This design was run with a modified .lib file in place of the original IHP SG13G2 PDK's. Gate delays, capacitances and power were changed (see the excerpt below), so these are not the results of the original IHP SG13G2. The PDK's .lef, .gds and wire RC files are unchanged.

## src/rtl/apb_master_mux.sv

```systemverilog
// APB master bridge: one valid/ready command at a time, routed to one of NUM_SLV slaves by the upper address bits.
// Latency: a zero-wait transfer answers three cycles after accept; a decode error answers one cycle after accept.
// Backpressure: cmd_ready is high only while idle and out of reset; a slave stretches ACCESS by holding PREADY low.
// Optional APB_TIMEOUT_EN: abort a transfer with rsp_err once ACCESS has waited TIMEOUT cycles.
module apb_master_mux #(
  parameter int ADDR_W  = 8,
  parameter int DATA_W  = 8,
  parameter int NUM_SLV = 4,
  parameter int TIMEOUT = 16
) (
  input  logic                      PCLK,
  input  logic                      PRESET,
  input  logic                      cmd_valid,
  output logic                      cmd_ready,
  input  logic                      cmd_write,
  input  logic [ADDR_W-1:0]         cmd_addr,
  input  logic [DATA_W-1:0]         cmd_wdata,
  output logic                      rsp_valid,
  output logic [DATA_W-1:0]         rsp_rdata,
  output logic                      rsp_err,
  output logic [ADDR_W-1:0]         PADDR,
  output logic [DATA_W-1:0]         PWDATA,
  output logic                      PWRITE,
  output logic [NUM_SLV-1:0]        PSEL,
  output logic                      PENABLE,
  input  logic [NUM_SLV-1:0]        PREADY,
  input  logic [NUM_SLV*DATA_W-1:0] PRDATA,
  input  logic [NUM_SLV-1:0]        PSLVERR
);

  localparam int SEL_W = $clog2(NUM_SLV);
  localparam logic [SEL_W:0] NUM_SLV_L = NUM_SLV[SEL_W:0];

  typedef enum logic [1:0] {S_IDLE, S_SETUP, S_ACCESS} state_t;

  state_t              state_q, state_d;
  logic [SEL_W-1:0]    idx_q, idx_d;
  logic [ADDR_W-1:0]   paddr_q, paddr_d;
  logic [DATA_W-1:0]   pwdata_q, pwdata_d;
  logic                pwrite_q, pwrite_d;
  logic                rsp_valid_q, rsp_valid_d;
  logic [DATA_W-1:0]   rsp_rdata_q, rsp_rdata_d;
  logic                rsp_err_q, rsp_err_d;

`ifdef APB_TIMEOUT_EN
  localparam int CNT_W = $clog2(TIMEOUT + 1);
  logic [CNT_W-1:0]    cnt_q, cnt_d;
`endif

  logic [SEL_W-1:0]    cmd_idx;
  logic                decode_err;
  logic                pready_sel;
  logic                pslverr_sel;
  logic [DATA_W-1:0]   prdata_sel;

  // Decode the incoming command and pick out the active slave's response lines.
  always_comb begin
    cmd_idx     = cmd_addr[ADDR_W-1 -: SEL_W];
    decode_err  = ({1'b0, cmd_idx} >= NUM_SLV_L);
    pready_sel  = PREADY[idx_q];
    pslverr_sel = PSLVERR[idx_q];
    prdata_sel  = PRDATA[idx_q*DATA_W +: DATA_W];
    cmd_ready   = (state_q == S_IDLE) & ~PRESET;
  end

  // Next-state and register update logic for the SETUP/ACCESS sequence.
  always_comb begin
    state_d     = state_q;
    idx_d       = idx_q;
    paddr_d     = paddr_q;
    pwdata_d    = pwdata_q;
    pwrite_d    = pwrite_q;
    rsp_valid_d = 1'b0;
    rsp_rdata_d = rsp_rdata_q;
    rsp_err_d   = rsp_err_q;
`ifdef APB_TIMEOUT_EN
    cnt_d       = cnt_q;
`endif
    case (state_q)
      S_IDLE: begin
        if (cmd_valid) begin
          if (decode_err) begin
            // Unmapped slave: answer immediately without touching the bus.
            rsp_valid_d = 1'b1;
            rsp_err_d   = 1'b1;
            rsp_rdata_d = '0;
          end else begin
            idx_d    = cmd_idx;
            paddr_d  = cmd_addr;
            pwdata_d = cmd_wdata;
            pwrite_d = cmd_write;
            state_d  = S_SETUP;
          end
        end
      end
      S_SETUP: begin
        state_d = S_ACCESS;
`ifdef APB_TIMEOUT_EN
        cnt_d   = '0;
`endif
      end
      S_ACCESS: begin
        if (pready_sel) begin
          rsp_valid_d = 1'b1;
          rsp_err_d   = pslverr_sel;
          rsp_rdata_d = (!pwrite_q && !pslverr_sel) ? prdata_sel : '0;
          state_d     = S_IDLE;
`ifdef APB_TIMEOUT_EN
        end else if (cnt_q == CNT_W'(TIMEOUT)) begin
          // Slave never answered: give up and report an error.
          rsp_valid_d = 1'b1;
          rsp_err_d   = 1'b1;
          rsp_rdata_d = '0;
          state_d     = S_IDLE;
        end else begin
          cnt_d = cnt_q + 1'b1;
`endif
        end
      end
      default: state_d = S_IDLE;
    endcase
  end

  // State and data registers with synchronous reset.
  always_ff @(posedge PCLK) begin
    if (PRESET) begin
      state_q     <= S_IDLE;
      idx_q       <= '0;
      paddr_q     <= '0;
      pwdata_q    <= '0;
      pwrite_q    <= 1'b0;
      rsp_valid_q <= 1'b0;
      rsp_rdata_q <= '0;
      rsp_err_q   <= 1'b0;
`ifdef APB_TIMEOUT_EN
      cnt_q       <= '0;
`endif
    end else begin
      state_q     <= state_d;
      idx_q       <= idx_d;
      paddr_q     <= paddr_d;
      pwdata_q    <= pwdata_d;
      pwrite_q    <= pwrite_d;
      rsp_valid_q <= rsp_valid_d;
      rsp_rdata_q <= rsp_rdata_d;
      rsp_err_q   <= rsp_err_d;
`ifdef APB_TIMEOUT_EN
      cnt_q       <= cnt_d;
`endif
    end
  end

  // Bus outputs come straight from registered state.
  always_comb begin
    PSEL = '0;
    if (state_q != S_IDLE) PSEL[idx_q] = 1'b1;
    PENABLE   = (state_q == S_ACCESS);
    PADDR     = paddr_q;
    PWDATA    = pwdata_q;
    PWRITE    = pwrite_q;
    rsp_valid = rsp_valid_q;
    rsp_rdata = rsp_rdata_q;
    rsp_err   = rsp_err_q;
  end

endmodule

```

## config.mk

```make
export PLATFORM = ihp-sg13g2
export DESIGN_NAME = apb_master_mux
export DESIGN_NICKNAME = d
export VERILOG_FILES = /design/src/rtl/apb_master_mux.sv
export SDC_FILE = /design/constraint.sdc
export NUM_CORES = 1
export LEC_CHECK = 0
export ABC_AREA = 1
export BUFFER_PORTS_ARGS = -buffer_cell sg13g2_buf_2
export CAP_MARGIN = 20
export CORE_MARGIN = 20
export CORE_UTILIZATION = 52
export CTS_BUF_LIST = sg13g2_buf_8
export DETAILED_ROUTE_END_ITERATION = 7
export HOLD_SLACK_MARGIN = 0.03
export LIB_FILES = /design/modified/sg13g2_stdcell_typ_1p20V_25C.lib
export PLACE_DENSITY = 0.95
export SYNTH_ARGS = -nofsm -noshare
export SYNTH_HDL_FRONTEND = slang
export SYNTH_SLANG_ARGS = --single-unit
```

## constraint.sdc

```tcl
create_clock -name PCLK -period 3.1 [get_ports PCLK]
set_input_delay 0.465 -clock PCLK [delete_from_list [all_inputs] [get_ports PCLK]]
set_output_delay 0.465 -clock PCLK [all_outputs]
set_load 0.005 [all_outputs]
```

## ihp-sg13g2_excerpts/config.mk

```make
# Some lines of ihp-sg13g2/config.mk
# A value set with ?= is a default, which the design's own settings replace.
export DONT_USE_CELLS += \
sg13g2_lgcp_1 \
sg13g2_sighold \
sg13g2_slgcp_1 \
sg13g2_dfrbp_2
export IO_PLACER_V ?= Metal2
export IO_PLACER_H ?= Metal3
export CORE_MARGIN ?= 17.5
export PLACE_DENSITY ?= 0.65
export MIN_ROUTING_LAYER    ?= Metal2
export MAX_ROUTING_LAYER    ?= Metal5
```

## ihp-sg13g2_excerpts/tech.lef

```lef
# Some lines of ihp-sg13g2/lef/sg13g2_tech.lef
LAYER Metal2
  TYPE ROUTING ;
  DIRECTION VERTICAL ;
  PITCH 0.48 ;
  WIDTH 0.20 ;
END Metal2
LAYER Metal3
  TYPE ROUTING ;
  DIRECTION HORIZONTAL ;
  PITCH 0.42 ;
  WIDTH 0.20 ;
END Metal3
LAYER Metal4
  TYPE ROUTING ;
  DIRECTION VERTICAL ;
  PITCH 0.48 ;
  WIDTH 0.20 ;
END Metal4
LAYER Metal5
  TYPE ROUTING ;
  DIRECTION HORIZONTAL ;
  PITCH 0.42 ;
  WIDTH 0.20 ;
END Metal5
# Some lines of ihp-sg13g2/lef/sg13g2_stdcell.lef
SITE CoreSite
  CLASS CORE ;
  SIZE 0.48 BY 3.78 ;
END CoreSite
```

## ihp-sg13g2_excerpts/setRC.tcl

```tcl
# Some lines of ihp-sg13g2/setRC.tcl
# kohm/um and pF/um, for estimates until the routed wires are extracted.
set_layer_rc -layer Metal2 -resistance 2.53519E-03 -capacitance 1.69121E-04
set_layer_rc -layer Metal3 -resistance 1.54329E-03 -capacitance 1.82832E-04
set_layer_rc -layer Metal4 -resistance 6.31424E-04 -capacitance 1.66454E-04
set_layer_rc -layer Metal5 -resistance 6.84051E-04 -capacitance 8.57431E-05
set_wire_rc -signal -resistance 2.07259E-03 -capacitance 1.73072E-04
set_wire_rc -clock -resistance 2.48603E-03 -capacitance 1.44812E-04
```

## ihp-sg13g2_excerpts/modified/cells.lib

```liberty
/* modified .lib (not the original values) */
/* An excerpt, not the whole library; the values are the modified ones that the flow read. Cells:
   for some kinds of gate, the type with the most total area after synthesis of run 1. It also
   covers part of the worst setup path after layout of run 1. Some of that path's arcs have their
   delay table, with only the index points near the path's slews and loads. Further tables are
   examples, with their first few index points only. Everything else is left out. */
/* /design/modified/sg13g2_stdcell_typ_1p20V_25C.lib (modified) */
library (sg13g2_stdcell_typ_1p20V_25C) {
  delay_model : table_lookup;
  capacitive_load_unit (1,pf);
  leakage_power_unit : "1pW";
  time_unit : "1ns";
  voltage_unit : "1V";
  nom_voltage : 1.2;
  power_lut_template (POWER_7x7ds1) {
    variable_1 : input_transition_time;
    variable_2 : total_output_net_capacitance;
  }
  lu_table_template (TIMING_DELAY_7x7ds1) {
    variable_1 : input_net_transition;
    variable_2 : total_output_net_capacitance;
  }
  power_lut_template (passive_POWER_7x1ds1) {
    variable_1 : input_transition_time;
  }
  cell (sg13g2_a21oi_1) {
    area : 9.072;
    cell_leakage_power : 98.4502;
    pin (Y) {
      direction : "output";
      function : "!((A1*A2)+B1)";
      timing () {
        related_pin : "A1";
        timing_sense : negative_unate;
        timing_type : combinational;
        cell_rise (TIMING_DELAY_7x7ds1) {
          index_1 ("0.0186, 0.0966");
          index_2 ("0.001, 0.0234, 0.039");
          values ( \
            "0.0745872, 0.284138, 0.42729", \
            "0.11551, 0.335748, 0.479574" \
          );
        }
      }
    }
    pin (A1) {
      direction : "input";
      capacitance : 0.00310434;
    }
    pin (A2) {
      direction : "input";
      capacitance : 0.00314097;
    }
    pin (B1) {
      direction : "input";
      capacitance : 0.00296464;
    }
  }
  cell (sg13g2_buf_1) {
    area : 7.2576;
    pin (X) {
      direction : "output";
      function : "A";
      timing () {
        related_pin : "A";
        timing_sense : positive_unate;
        timing_type : combinational;
        cell_fall (TIMING_DELAY_7x7ds1) {
          index_1 ("0.0966, 0.174");
          index_2 ("0.0234, 0.039, 0.0648");
          values ( \
            "0.159192, 0.198335, 0.262668", \
            "0.18308, 0.222345, 0.286849" \
          );
        }
      }
    }
    pin (A) {
      direction : "input";
      capacitance : 0.00205968;
    }
  }
  cell (sg13g2_buf_8) {
    area : 23.5872;
    cell_leakage_power : 595.713;
    pin (X) {
      direction : "output";
      function : "A";
    }
    pin (A) {
      direction : "input";
      capacitance : 0.00779486;
    }
  }
  cell (sg13g2_dfrbpq_1) {
    area : 48.9888;
    cell_leakage_power : 439.044;
    pin (Q) {
      direction : "output";
      function : "IQ";
      timing () {
        related_pin : "CLK";
        timing_sense : non_unate;
        timing_type : rising_edge;
        cell_fall (TIMING_DELAY_7x7ds1) {
          index_1 ("0.0186, 0.0966");
          index_2 ("0.001, 0.0234, 0.039");
          values ( \
            "0.223713, 0.303221, 0.35341", \
            "0.278246, 0.357937, 0.408324" \
          );
        }
      }
    }
    pin (CLK) {
      direction : "input";
      capacitance : 0.00246502;
      internal_power () {
        rise_power (passive_POWER_7x1ds1) {
          index_1 ("0.0186, 0.0966, 0.174");
          values ( \
            "0.00994212, 0.00959445, 0.00961821" \
          );
        }
      }
    }
    pin (D) {
      direction : "input";
      capacitance : 0.00126346;
    }
    pin (RESET_B) {
      direction : "input";
      capacitance : 0.00452713;
    }
    ff (IQ,IQN) {
      clear : "RESET_B'";
      clocked_on : "CLK";
      next_state : "D";
    }
  }
  cell (sg13g2_inv_1) {
    area : 5.4432;
    cell_leakage_power : 42.8422;
    pin (Y) {
      direction : "output";
      function : "!(A)";
    }
    pin (A) {
      direction : "input";
      capacitance : 0.0025807;
    }
  }
  cell (sg13g2_inv_2) {
    area : 7.2576;
    pin (Y) {
      direction : "output";
      function : "!(A)";
      timing () {
        related_pin : "A";
        timing_sense : negative_unate;
        timing_type : combinational;
        cell_rise (TIMING_DELAY_7x7ds1) {
          index_1 ("0.0186, 0.0966, 0.174");
          index_2 ("0.001, 0.0468");
          values ( \
            "0.0296838, 0.139941", \
            "0.0558814, 0.210349", \
            "0.068602, 0.265774" \
          );
        }
      }
    }
    pin (A) {
      direction : "input";
      capacitance : 0.00510739;
    }
  }
  cell (sg13g2_nand2_1) {
    area : 7.2576;
    cell_leakage_power : 38.1854;
    pin (Y) {
      direction : "output";
      function : "!(A*B)";
      timing () {
        related_pin : "A";
        timing_sense : negative_unate;
        timing_type : combinational;
        cell_fall (TIMING_DELAY_7x7ds1) {
          index_1 ("0.0966, 0.174");
          index_2 ("0.001, 0.0234, 0.039, 0.0648");
          values ( \
            "0.0873365, 0.273238, 0.379792, 0.553714", \
            "0.108525, 0.331977, 0.445813, 0.622725" \
          );
        }
      }
    }
    pin (A) {
      direction : "input";
      capacitance : 0.00259734;
    }
    pin (B) {
      direction : "input";
      capacitance : 0.00268031;
    }
  }
  cell (sg13g2_nor2_1) {
    area : 7.2576;
    pin (Y) {
      direction : "output";
      function : "!(A+B)";
      timing () {
        related_pin : "B";
        timing_sense : negative_unate;
        timing_type : combinational;
        cell_rise (TIMING_DELAY_7x7ds1) {
          index_1 ("0.3294, 0.6408");
          index_2 ("0.001, 0.0234");
          values ( \
            "0.0787829, 0.265379", \
            "0.0992142, 0.344393" \
          );
        }
      }
    }
    pin (A) {
      direction : "input";
      capacitance : 0.00364882;
    }
    pin (B) {
      direction : "input";
      capacitance : 0.00350287;
    }
  }
  cell (sg13g2_nor2b_1) {
    area : 9.072;
    cell_leakage_power : 65.129;
    pin (Y) {
      direction : "output";
      function : "!(A+!B_N)";
      internal_power () {
        related_pin : "B_N";
        rise_power (POWER_7x7ds1) {
          index_1 ("0.0186, 0.0966");
          index_2 ("0.001, 0.0234");
          values ( \
            "0.00353633, 0.00367189", \
            "0.00345558, 0.0036291" \
          );
        }
      }
    }
    pin (A) {
      direction : "input";
      capacitance : 0.00350818;
    }
    pin (B_N) {
      direction : "input";
      capacitance : 0.00271912;
    }
  }
  cell (sg13g2_o21ai_1) {
    area : 9.072;
    cell_leakage_power : 75.984;
    pin (Y) {
      direction : "output";
      function : "!((A1+A2)*B1)";
      timing () {
        related_pin : "A1";
        timing_sense : negative_unate;
        timing_type : combinational;
        cell_rise (TIMING_DELAY_7x7ds1) {
          index_1 ("0.0186, 0.0966, 0.174");
          index_2 ("0.001, 0.0234, 0.039");
          values ( \
            "0.0701836, 0.234808, 0.347533", \
            "0.100116, 0.268834, 0.381856", \
            "0.119578, 0.297953, 0.411389" \
          );
        }
      }
      internal_power () {
        related_pin : "B1";
        rise_power (POWER_7x7ds1) {
          index_1 ("0.0186, 0.0966");
          index_2 ("0.001, 0.0234, 0.039");
          values ( \
            "0.00117378, 0.00152972, 0.00152444", \
            "0.00106748, 0.00136613, 0.00139314" \
          );
        }
      }
    }
    pin (A1) {
      direction : "input";
      capacitance : 0.00276467;
    }
    pin (A2) {
      direction : "input";
      capacitance : 0.00273929;
    }
    pin (B1) {
      direction : "input";
      capacitance : 0.0026319;
    }
  }
  cell (sg13g2_tiehi) {
    area : 7.2576;
    cell_leakage_power : 44.1302;
    pin (L_HI) {
      direction : "output";
      function : "1";
    }
  }
}
```

Results with the modified .lib:
After elaboration in Yosys (flattened, before gate mapping)
Cells that the tools add are included.
{ "word_totals": {"regBits": 31, "input_bits": 60, "out_inout_bits": 33, "wordCells": 40} }
{ "op_classes": {"n_lt_le_gt_ge": 2, "eq_ne": 4, "shifts": 1, "mux": 12, "bitwise": 3, "reduce_logical": 10} }
{ "ops": {"columns": ["operator", "n"], "rows": [
  ["32-bit by 6-bit indexed part select with 8-bit output", 1],
  ["8-bit 2-to-1 mux", 1],
  ["2-bit one-hot mux with 3 select lines", 1],
  ["2-bit AND reduction", 3],
  ["1-bit binary-select mux with 2-bit select", 2],
  ["1-bit 2-to-1 mux", 4],
  ["2-bit 2-to-1 mux", 2],
  ["4-bit 2-to-1 mux", 1],
  ["2-bit by 3-bit less-than comparator with 1-bit output (second input constant)", 1],
  ["1-bit demux with 2-bit select", 1],
  ["2-bit by 1-bit == test with 1-bit output (second input constant)", 1],
  ["2-bit == test (second input constant)", 1],
  ["2-bit by 1-bit >= comparator with 1-bit output (second input constant)", 1],
  ["1-bit logical AND", 2],
  ["1-bit logical NOT", 2],
  ["2-bit logical NOT", 1],
  ["2-bit by 1-bit != test with 1-bit output (second input constant)", 1],
  ["2-bit != test (second input constant)", 1],
  ["1-bit NOT", 2],
  ["2-bit nonzero test", 1],
  ["2-bit OR reduction", 1],
  ["1-bit bitwise AND", 1]
]} }

Logic depth before layout (Yosys ltp)
Gate-level depths: netlist of run 1.
{ "logic_depth": {"word_depth": 5, "depth_mapped": 10, "depth_no_buf": 9} }

Least setup slack after synthesis of run 1
Ideal clock, no wire load.
{ "synth_timing": {"path_type": "register -> register", "startpoint": "register idx_q[1]", "endpoint": "register rsp_rdata_q[0], in the netlist rsp_rdata[0]", "setup_time_ns": 0.172, "arrival_ns": 1.143, "slack_ns": 1.785, "path_stages_with_launch": 10, "n_path_buf": 2, "path_cell_list": "dfrbpq_1 buf_16 nand2_2 buf_8 nor2b_2 nor2_2 nand3_1 nor3_1 nor2b_1 nor2b_1"} }
{ "synth_between": {"elab_chain_len": 5, "elab_cells_between_ends": 9, "classes_between": "shift: 1; mux: 5; reduce/logical: 3"} }
{ "synth_lines": {"columns": ["item", "line_no", "rtl"], "rows": [
  ["from (decl)", "37", "logic [SEL_W-1:0] idx_q, idx_d;"],
  ["from (signal assigned)", "140", "idx_q <= idx_d;"],
  ["parallel branches: the longest is 5 deep, another holds 32-bit by 6-bit indexed part select with 8-bit output", null, null],
  ["to (signal assigned)", "145", "rsp_rdata_q <= rsp_rdata_d;"],
  ["to (decl)", "42", "logic [DATA_W-1:0] rsp_rdata_q, rsp_rdata_d;"]
]} }
Parallel ways; which one is timed is not known. The select of a mux whose other input is x is not followed.
A chain may end at the register's enable or synchronous reset.

Worst setup path after layout of run 1
{ "layout_timing": {"startpoint": "register idx_q[1]", "endpoint": "output port PSEL[1]"} }
{ "layout_between": {"elab_chain_len": 5, "elab_cells_between_ends": 6, "classes_between": "order compare: 2; mux: 3; reduce/logical: 1"} }
{ "layout_lines": {"columns": ["item", "line_no", "rtl"], "rows": [
  ["2-bit by 3-bit less-than comparator with 1-bit output (implied by the code) / 2-bit by 1-bit >= comparator with 1-bit output (equally long branches)", "156", "if (state_q != S_IDLE) PSEL[idx_q] = 1'b1;"],
  ["1-bit logical AND (implied by the code)", "156", null],
  ["1-bit 2-to-1 mux (implied by the code)", "156", null],
  ["1-bit demux with 2-bit select (*)", "156", null],
  ["4-bit 2-to-1 mux (*)", "156", null],
  ["to (decl)", "24", "output logic [NUM_SLV-1:0] PSEL,"]
]} }
Every way passes the cells marked *; elsewhere a longest branch is shown, timed or not.

Use of the excerpt's cells after synthesis of run 1
{ "synth_cells_by_type": {"columns": ["lib_cell", "n", "area_um2"], "rows": [
  ["dfrbpq_1", 29, 1420.7],
  ["nor2b_1", 34, 308.4],
  ["o21ai_1", 30, 272.2],
  ["inv_1", 40, 217.7],
  ["nor2_1", 23, 166.9],
  ["a21oi_1", 18, 163.3],
  ["buf_8", 2, 47.2],
  ["nand2_1", 6, 43.5],
  ["buf_1", 5, 36.3],
  ["inv_2", 1, 7.3],
  ["tiehi", 1, 7.3],
  ["types not in the excerpt (9)", 38, 404.6],
  ["total", 227, 3095.4]
]} }

Worst setup path after layout of run 1, arc by arc
Extracted parasitics: loads include the wires, and delays are computed at the effective capacitance, not at the whole load.
{ "layout_launch": {"path_type": "register -> output", "launch_clock_arrival_ns": 0.1784} }
{ "layout_arcs": {"columns": ["lib_cell", "pins", "edge_in_out", "wire_delay_in_ns", "input_slew_ns", "fanout", "load_pF", "cell_delay_ns"], "rows": [
  ["dfrbpq_1", "CLK -> Q", "rise -> fall", 0.0000, 0.0259, 5, 0.0210, 0.2996],
  ["buf_1", "A -> X", "fall -> fall", 0.0002, 0.1044, 8, 0.0426, 0.2093],
  ["inv_2", "A -> Y", "fall -> rise", 0.0007, 0.1532, 7, 0.0343, 0.1997],
  ["nand2_1", "A -> Y", "rise -> fall", 0.0007, 0.1730, 5, 0.0317, 0.3912],
  ["nor2_1", "B -> Y", "fall -> rise", 0.0008, 0.3338, 1, 0.0040, 0.1039],
  ["buf_2", "A -> X", "rise -> rise", 0.0000, 0.0885, 1, 0.0103, 0.1166]
]} }
{ "layout_path_end": {"arrival_ns": 1.5011, "required_ns": 2.6350, "slack_ns": 1.1339} }

Results with the modified .lib:
==> impl_metrics.csv, run 1 <==
group,metric,value,unit
outcome,status,"completed",
route,dr_wl_metal3,3440,microns
route,metal2Wirelength,4210,microns
worst_setup_path,r2r-end,"rsp_rdata[4]$_SDFFE_PP0P_",
clock_tree,max-clock-path-buffers,2,
logic_synthesis,synthFlopType,"dfrbpq_1",
clock_tree,cts_tree,"built",
die,core-area,5520,sq um
logic_synthesis,synthesis.area,3100,sq um
logic_synthesis,netlist_top_cells_area,"dfrbpq_1 46%, nor2b_1 10%, o21ai_1 8.8%",
route,firstDrtPassIters,4,
final_layout,antennaDiodeCount,0,
sta,rsz0062_at_grt,"no",
placement,place_congestion,0.584,
worst_setup_path,max_stage_delay,0.39,ns
worst_setup_path,cp-startpoint,"idx_q[1]$_SDFFE_PP0P_",
power,p_leak,77.0,nW
die,ioPinCount,93,
sta,fanout_violations,0,
worst_setup_path,cp.required,2.63,ns
logic_synthesis,avgSynthCellArea,13.6,sq um
sta,worst_hold_slack,0.409,ns
final_layout,fill_cells,268,
route,drtIter0Drc,79,
clock_tree,htreeDepth,3,
placement,dp_hpwl,6670,microns
final_layout,ff_latch_area,1420,sq um
worst_hold_path,min_from,"rsp_err$_SDFFE_PP0P_",
logic_synthesis,syn_inst,227,
sta,maxSlewViolCount,0,
route,postRouteAntennaNets,0,
final_layout,fin_area,4310,sq um
global_route,grt_start_max_net_pins,9,
sta,clock_skew,0.00127,ns
clock_tree,postCtsHoldBufs,0,
worst_hold_path,worstHoldPathType,"reg2reg",
power,ir_worst_vdd,3.56,mV
sta,maxSlewHeadroom,85.2,%
clock_tree,cts-resized-gates,0,
sta,max_slew.worst_pin.slew,0.370,ns
global_route,grt_pass1_wl,11800,microns
logic_synthesis,netlist_top_cells_count,"40 x inv_1, 34 x nor2b_1, 30 x o21ai_1, 29 x dfrbpq_1, 23 x nor2_1",
worst_setup_path,rr_worst_depth,10,
route,wl_metal4,180,microns
worst_setup_path,regToRegSetupSlack,1.30,ns
route,wl_per_cell,21.6,microns
placement,port_buffers,92,
logic_synthesis,synth-seq-cells,29,
worst_setup_path,path_delay_family,"buffers and inverters",
placement,place_area,4080,sq um
worst_setup_path,crit_path_end,"PSEL[1]",
worst_setup_path,cp.arrival,1.50,ns
global_route,antenna_found_initial,0,
route,drc_errors,0,
worst_setup_path,cp_num_buf_inv,3,
die,die_h,117,microns
worst_setup_path,reg2reg_from,"idx_q[1]$_SDFFE_PP0P_",
global_route,grt_pass1_vias,1764,
sta,fmax,509,MHz
clock_tree,cts.root.buffer_cell,"buf_8",
worst_setup_path,start_kind,"flop",
worst_setup_path,crit_type,"reg2out",
clock_tree,postCtsSetupBuffers,0,
logic_synthesis,yosysSeqAreaShare,45.9,%
final_layout,multi_input_area,1270,sq um
die,core.rowCount,19,
sta,finalHoldViolCount,0,
logic_synthesis,yosysTopAreaCellShare,45.9,%
die,n_tap_cell,0,
clock_tree,insertion_delay,0.18,ns
die,initial_core_util,56.1,%
sta,post-route-period-util,63.4,%
die,die_area,13700,sq um
worst_setup_path,path_cells,"buf_1 > inv_2 > nand2_1 > nor2_1 > buf_2",
worst_setup_path,crit_path_end_kind,"primary output",
logic_synthesis,ys.warnings.count,1,
clock_tree,cts_buffers,9,
logic_synthesis,ys_types,20,
worst_setup_path,cp.depth,5,
final_layout,area_delta_synth_final,39.2,%
logic_synthesis,yosysTopAreaCell,"dfrbpq_1",
route,viasPerCell,4.89,
final_layout,drive_gt1_share,30.1,%
worst_setup_path,path_max_fanout,8,
final_layout,finalNetCount,421,
route,num_vias,1771,
route,drt_wl_total,7830,microns
die,die_x,117,microns
sta,setup_viol,0,
job,drv_cap,0,
worst_setup_path,cp_slowest_cell,"nand2_1",
clock_tree,cts_sinks,29,
clock_tree,clk_pin_slew,0.03,ns
global_route,gr-total-overflow,0,
logic_synthesis,yosysMostFrequentCell,"inv_1",
sta,tns,0,ns
global_route,grt_usage,7.87,%
sta,post-route-min-period,1.97,ns
power,p_per_area,215,nW/um^2
## final cells by class
cell class	instances	share of cell area, %
tie cells	29	4.88
inverters	43	5.73
clock buffers	9	4.93
clock inverters	3	0.379
repair buffers	105	21.6
flip-flops and latches	29	33.0
multi-input cells	144	29.6
## worst min-delay path, cell delays in order, from the launching register on
cell and delay (ns):
dfrbpq_1 0.26, nor2_1 0.06, nor2_1 0.04
## registers in the layout, summed over array words and instances (netlist names)
register   flops
PWDATA         8
rsp_rdata      8
PADDR          6
idx_q          2
state_q        2
PWRITE         1
rsp_err        1
rsp_valid      1
## per-stage QoR
step,instances,worst slack (ns),utilization [%],power (mW)
final,362,1.13,78.1,0.927
after global routing,362,1.02,78.1,0.968
after global placement,350,1.38,74.0,0.627
after floorplan,255,1.78,-,0.573
after detailed placement,350,1.32,74.0,0.632
after CTS,362,1.14,78.1,0.932
## power breakdown
group	switching [mW]	internal [mW]
Combinational	0.0798	0.0562
Clock	0.0957	0.201
Sequential	0.0103	0.484
## layout by cell type (no fill, tap or decap)
cell type and instances:
nor2_2 2, inv_4 2, nor4_1 5, dfrbpq_1 29, nor2b_1 34, inv_2 1, buf_8 9, tiehi 29
nor3_1 22, nand2_2 2, inv_1 43, a21oi_1 18, nor2_1 23, nand2_1 6, buf_1 13, nand3_1 1
nor2b_2 1, buf_2 92, o21ai_1 30
## layer usage
metal / share of wire [%] / track usage, % / vias to the layer above
Metal2: 54 / 20.3 / 746
Metal4: 2.3 / 0 / 0
Metal1: - / - / 983
Metal5: 0 / 0 / -
Metal3: 44 / 12.2 / 42
## worst min path at each step
stage | cells after the start | slack (ns) | endpoint
after CTS | 2 | 0.41 | rsp_err$_SDFFE_PP0P_
after floorplan | 2 | 0.39 | rsp_err$_SDFFE_PP0P_
after global placement | 2 | 0.39 | rsp_err$_SDFFE_PP0P_
final | 2 | 0.41 | rsp_err$_SDFFE_PP0P_
after global routing | 2 | 0.43 | rsp_err$_SDFFE_PP0P_
after detailed placement | 2 | 0.40 | rsp_err$_SDFFE_PP0P_
## cells by family (layout without fill, tap and decap cells)
kind of cell	count (synthesis)	count (layout)	share of synthesized area, %
buffers and inverters	53	160	12.7
other	1	29	0.234
and+or+nand+nor	96	96	27.1
AOI/OAI and AO/OA	48	48	14.1
DFF	29	29	45.9
No activity file was read; power rests on OpenSTA's default activity.
==> run 2, diff against run 1 <==
--- a/config.mk
+++ b/config.mk
@@ -5,16 +5,16 @@
 export SDC_FILE = /design/constraint.sdc
 export NUM_CORES = 1
 export LEC_CHECK = 0
-export ABC_AREA = 1
+export ABC_AREA = 0
 export BUFFER_PORTS_ARGS = -buffer_cell sg13g2_buf_2
 export CAP_MARGIN = 20
 export CORE_MARGIN = 20
-export CORE_UTILIZATION = 52
+export CORE_UTILIZATION = 42
 export CTS_BUF_LIST = sg13g2_buf_8
 export DETAILED_ROUTE_END_ITERATION = 7
 export HOLD_SLACK_MARGIN = 0.03
 export LIB_FILES = /design/modified/sg13g2_stdcell_typ_1p20V_25C.lib
-export PLACE_DENSITY = 0.95
+export PLACE_DENSITY = 0.89
 export SYNTH_ARGS = -nofsm -noshare
 export SYNTH_HDL_FRONTEND = slang
 export SYNTH_SLANG_ARGS = --single-unit
==> constraint.sdc (replaced) <==
create_clock -name PCLK -period 1.7 [get_ports PCLK]
set_input_delay 0.255 -clock PCLK [delete_from_list [all_inputs] [get_ports PCLK]]
set_output_delay 0.255 -clock PCLK [all_outputs]
set_load 0.005 [all_outputs]
Results with the modified .lib:
==> run 2 against run 1 <==
- synthesized cell count is 38% lower
- via count down 23%
- critical path depth fell by 1
- clock-buffer cell count did not move
- power rose by 74%
- routed wire length decreased by 7.4%
- area after synthesis fell by 12%
- clock skew up 0.0016 ns
- sequential cell count unchanged
- core utilization shrank 13 points
- critical path type is now reg2reg
- largest cell class unchanged
==> impl_metrics.csv, run 2 <==
group,metric,value,unit
sta,clock_skew,0.00289,ns
sta,fin_ws,0.0969,ns
logic_synthesis,yosysMostFrequentCell,"nand2_1",
power,p_per_area,408,nW/um^2
logic_synthesis,ys_types,18,
clock_tree,postCtsSetupBuffers,0,
placement,port_buffers,92,
die,die_h,120,microns
logic_synthesis,netlist_top_cells_count,"35 x nand2_1, 29 x dfrbpq_1, 19 x a21oi_1, 10 x and2_1, 10 x mux4_1",
final_layout,antennaDiodeCount,0,
clock_tree,cts_buffers,9,
sta,fanout_violations,0,
clock_tree,cts-resized-gates,0,
worst_setup_path,crit_type,"reg2reg",
logic_synthesis,netlist_top_cells_area,"dfrbpq_1 52%, mux4_1 14%, nand2_1 9.4%",
final_layout,fill_cells,311,
power,p_leak,124,nW
placement,dp_hpwl,6140,microns
final_layout,final_common_cell,"buf_2",
clock_tree,postCtsHoldBufs,0,
route,wl_per_cell,26.5,microns
global_route,grt_busiest_layer,"Metal2",
die,die_area,14500,sq um
final_layout,drive_gt1_share,39.8,%
clock_tree,insertion_delay,0.18,ns
route,firstDrtPassIters,4,
power,p_switching,0.288,mW
sta,post-route-min-period,1.60,ns
worst_setup_path,cp_slowest_cell,"mux4_1",
worst_setup_path,start_kind,"flop",
logic_synthesis,yosysTopAreaCell,"dfrbpq_1",
outcome,status,"completed",
clock_tree,htreeDepth,3,
power,seqPwrFrac,54.4,%
worst_hold_path,worstHoldPathType,"in2reg",
clock_tree,cts.root.buffer_cell,"buf_8",
worst_setup_path,cp.arrival,1.60,ns
global_route,gr-total-overflow,0,
logic_synthesis,synthFlopType,"dfrbpq_1",
global_route,metal2_usage,18.4,%
power,p_int,1.33,mW
clock_tree,clk_pin_slew,0.03,ns
placement,dp_slack,0.0899,ns
global_route,gr-usage-metal4,0,%
placement,place_congestion,0.521,
global_route,grt_usage,6.86,%
route,drtIter0Drc,55,
route,drt_wl_total,7250,microns
global_route,grt_util_metal3,10.1,%
die,initial_core_util,44.8,%
die,core.rowCount,20,
global_route,grt_pass1_wl,10300,microns
route,drc_errors,0,
logic_synthesis,synthesis.area,2710,sq um
sta,setup_viol,0,
global_route,antenna_found_initial,0,
logic_synthesis,yosysTopAreaCellShare,52.3,%
worst_setup_path,path_delay_family,"simple AND/OR/NAND/NOR gates",
sta,tns,0,ns
sta,post-route-period-util,94.3,%
die,n_tap_cell,0,
job,drv_cap,0,
die,die_x,120,microns
logic_synthesis,avgSynthCellArea,19.4,sq um
sta,finalHoldViolCount,0,
logic_synthesis,synth-seq-cells,29,
logic_synthesis,syn_inst,140,
final_layout,finalNetCount,333,
die,ioPinCount,93,
clock_tree,max-clock-path-buffers,2,
final_layout,fin_area,3960,sq um
power,ir_worst_vdd,2.41,mV
final_layout,area_delta_synth_final,45.9,%
sta,max_slew.worst_pin.slew,0.332,ns
power,p_comb_share,11.2,%
sta,fmax,624,MHz
global_route,grt_pass1_vias,1396,
worst_setup_path,path_max_fanout,8,
sta,maxSlewHeadroom,86.7,%
sta,worst_hold_slack,0.299,ns
route,num_vias,1357,
worst_setup_path,cp_num_buf_inv,0,
route,viasPerCell,4.95,
power,swShare,17.8,%
global_route,grt_start_max_net_pins,9,
sta,maxSlewViolCount,0,
power,clockPowerShare,34.4,%
logic_synthesis,ys.warnings.count,1,
route,postRouteAntennaNets,0,
clock_tree,cts_sinks,29,
logic_synthesis,yosysSeqAreaShare,52.3,%
worst_setup_path,crit_path_end_kind,"flop",
die,core-area,6060,sq um
worst_setup_path,cp.required,1.70,ns
final_layout,layout_common_cells,"95 x buf_2, 35 x nand2_1, 29 x dfrbpq_1, 29 x tiehi, 19 x a21oi_1",
clock_tree,cts_tree,"built",
worst_setup_path,max_stage_delay,0.33,ns
worst_setup_path,path_cells,"mux4_1 > nand2_2 > nor4_2 > a21o_1",
placement,place_area,3730,sq um
sta,rsz0062_at_grt,"no",
==> run 2: layout make-up <==
cell class              instances  area (sq um)  area share (%)
multi-input cells              97          1160            29.2
inverters                       3          16.3           0.412
repair buffers                104           927            23.4
flip-flops and latches         29          1420            35.9
clock inverters                 3          16.3           0.412
tie cells                      29           210            5.32
clock buffers                   9           212            5.36
==> run 2: stage by stage <==
stage	instances	utilization, %	total power [mW]
CTS	274	65.3	1.63
floorplan	168	-	0.976
finish	274	65.3	1.61
global placement	262	61.5	1.06
detailed placement	262	61.5	1.07
global route	274	65.3	1.67
==> run 2: worst register-to-register path: stages, from the launching register on <==
cell and delay [ns]:
dfrbpq_1 0.28, mux4_1 0.33, nand2_2 0.18, nor4_2 0.31
a21o_1 0.31
==> run 2: routing by layer <==
layer | wire, microns | up-vias
Metal5 | 0 | -
Metal4 | 54 | 0
Metal3 | 3080 | 14
Metal2 | 4120 | 590
Metal1 | - | 753
==> run 2: path summary, 6_finish.rpt <==
path	from	slack [ns]	endpoint	cells past startpoint
max	idx_q[0]$_SDFFE_PP0P_	0.1	rsp_rdata[6]$_SDFFE_PP0P_	4
min	cmd_valid	0.30	state_q[0]$_SDFFE_PP0P_	2
max reg2reg	idx_q[0]$_SDFFE_PP0P_	0.1	rsp_rdata[6]$_SDFFE_PP0P_	4
min reg2reg	PWDATA[1]$_SDFFE_PP0P_	0.47	PWDATA[1]$_SDFFE_PP0P_	2
==> run 2: power groups by stage <==
stage / registers (mW) / clock network, mW / logic [mW]
6_report: 0.878 / 0.556 / 0.181
5_1_grt: 0.880 / 0.595 / 0.198
4_1_cts: 0.878 / 0.567 / 0.181
3_5_place_dp: 0.885 / 0 / 0.180
3_3_place_gp: 0.884 / 0 / 0.174
2_1_floorplan: 0.884 / 0 / 0.0927
==> run 2: kinds of logic after synthesis <==
logic type      Yosys count  synth area share, %
compound gates           28                 10.6
simple gates             59                 17.9
buf+inv                  13                 4.81
mux                      10                 14.0
flops                    29                 52.3
other cells               1                0.267
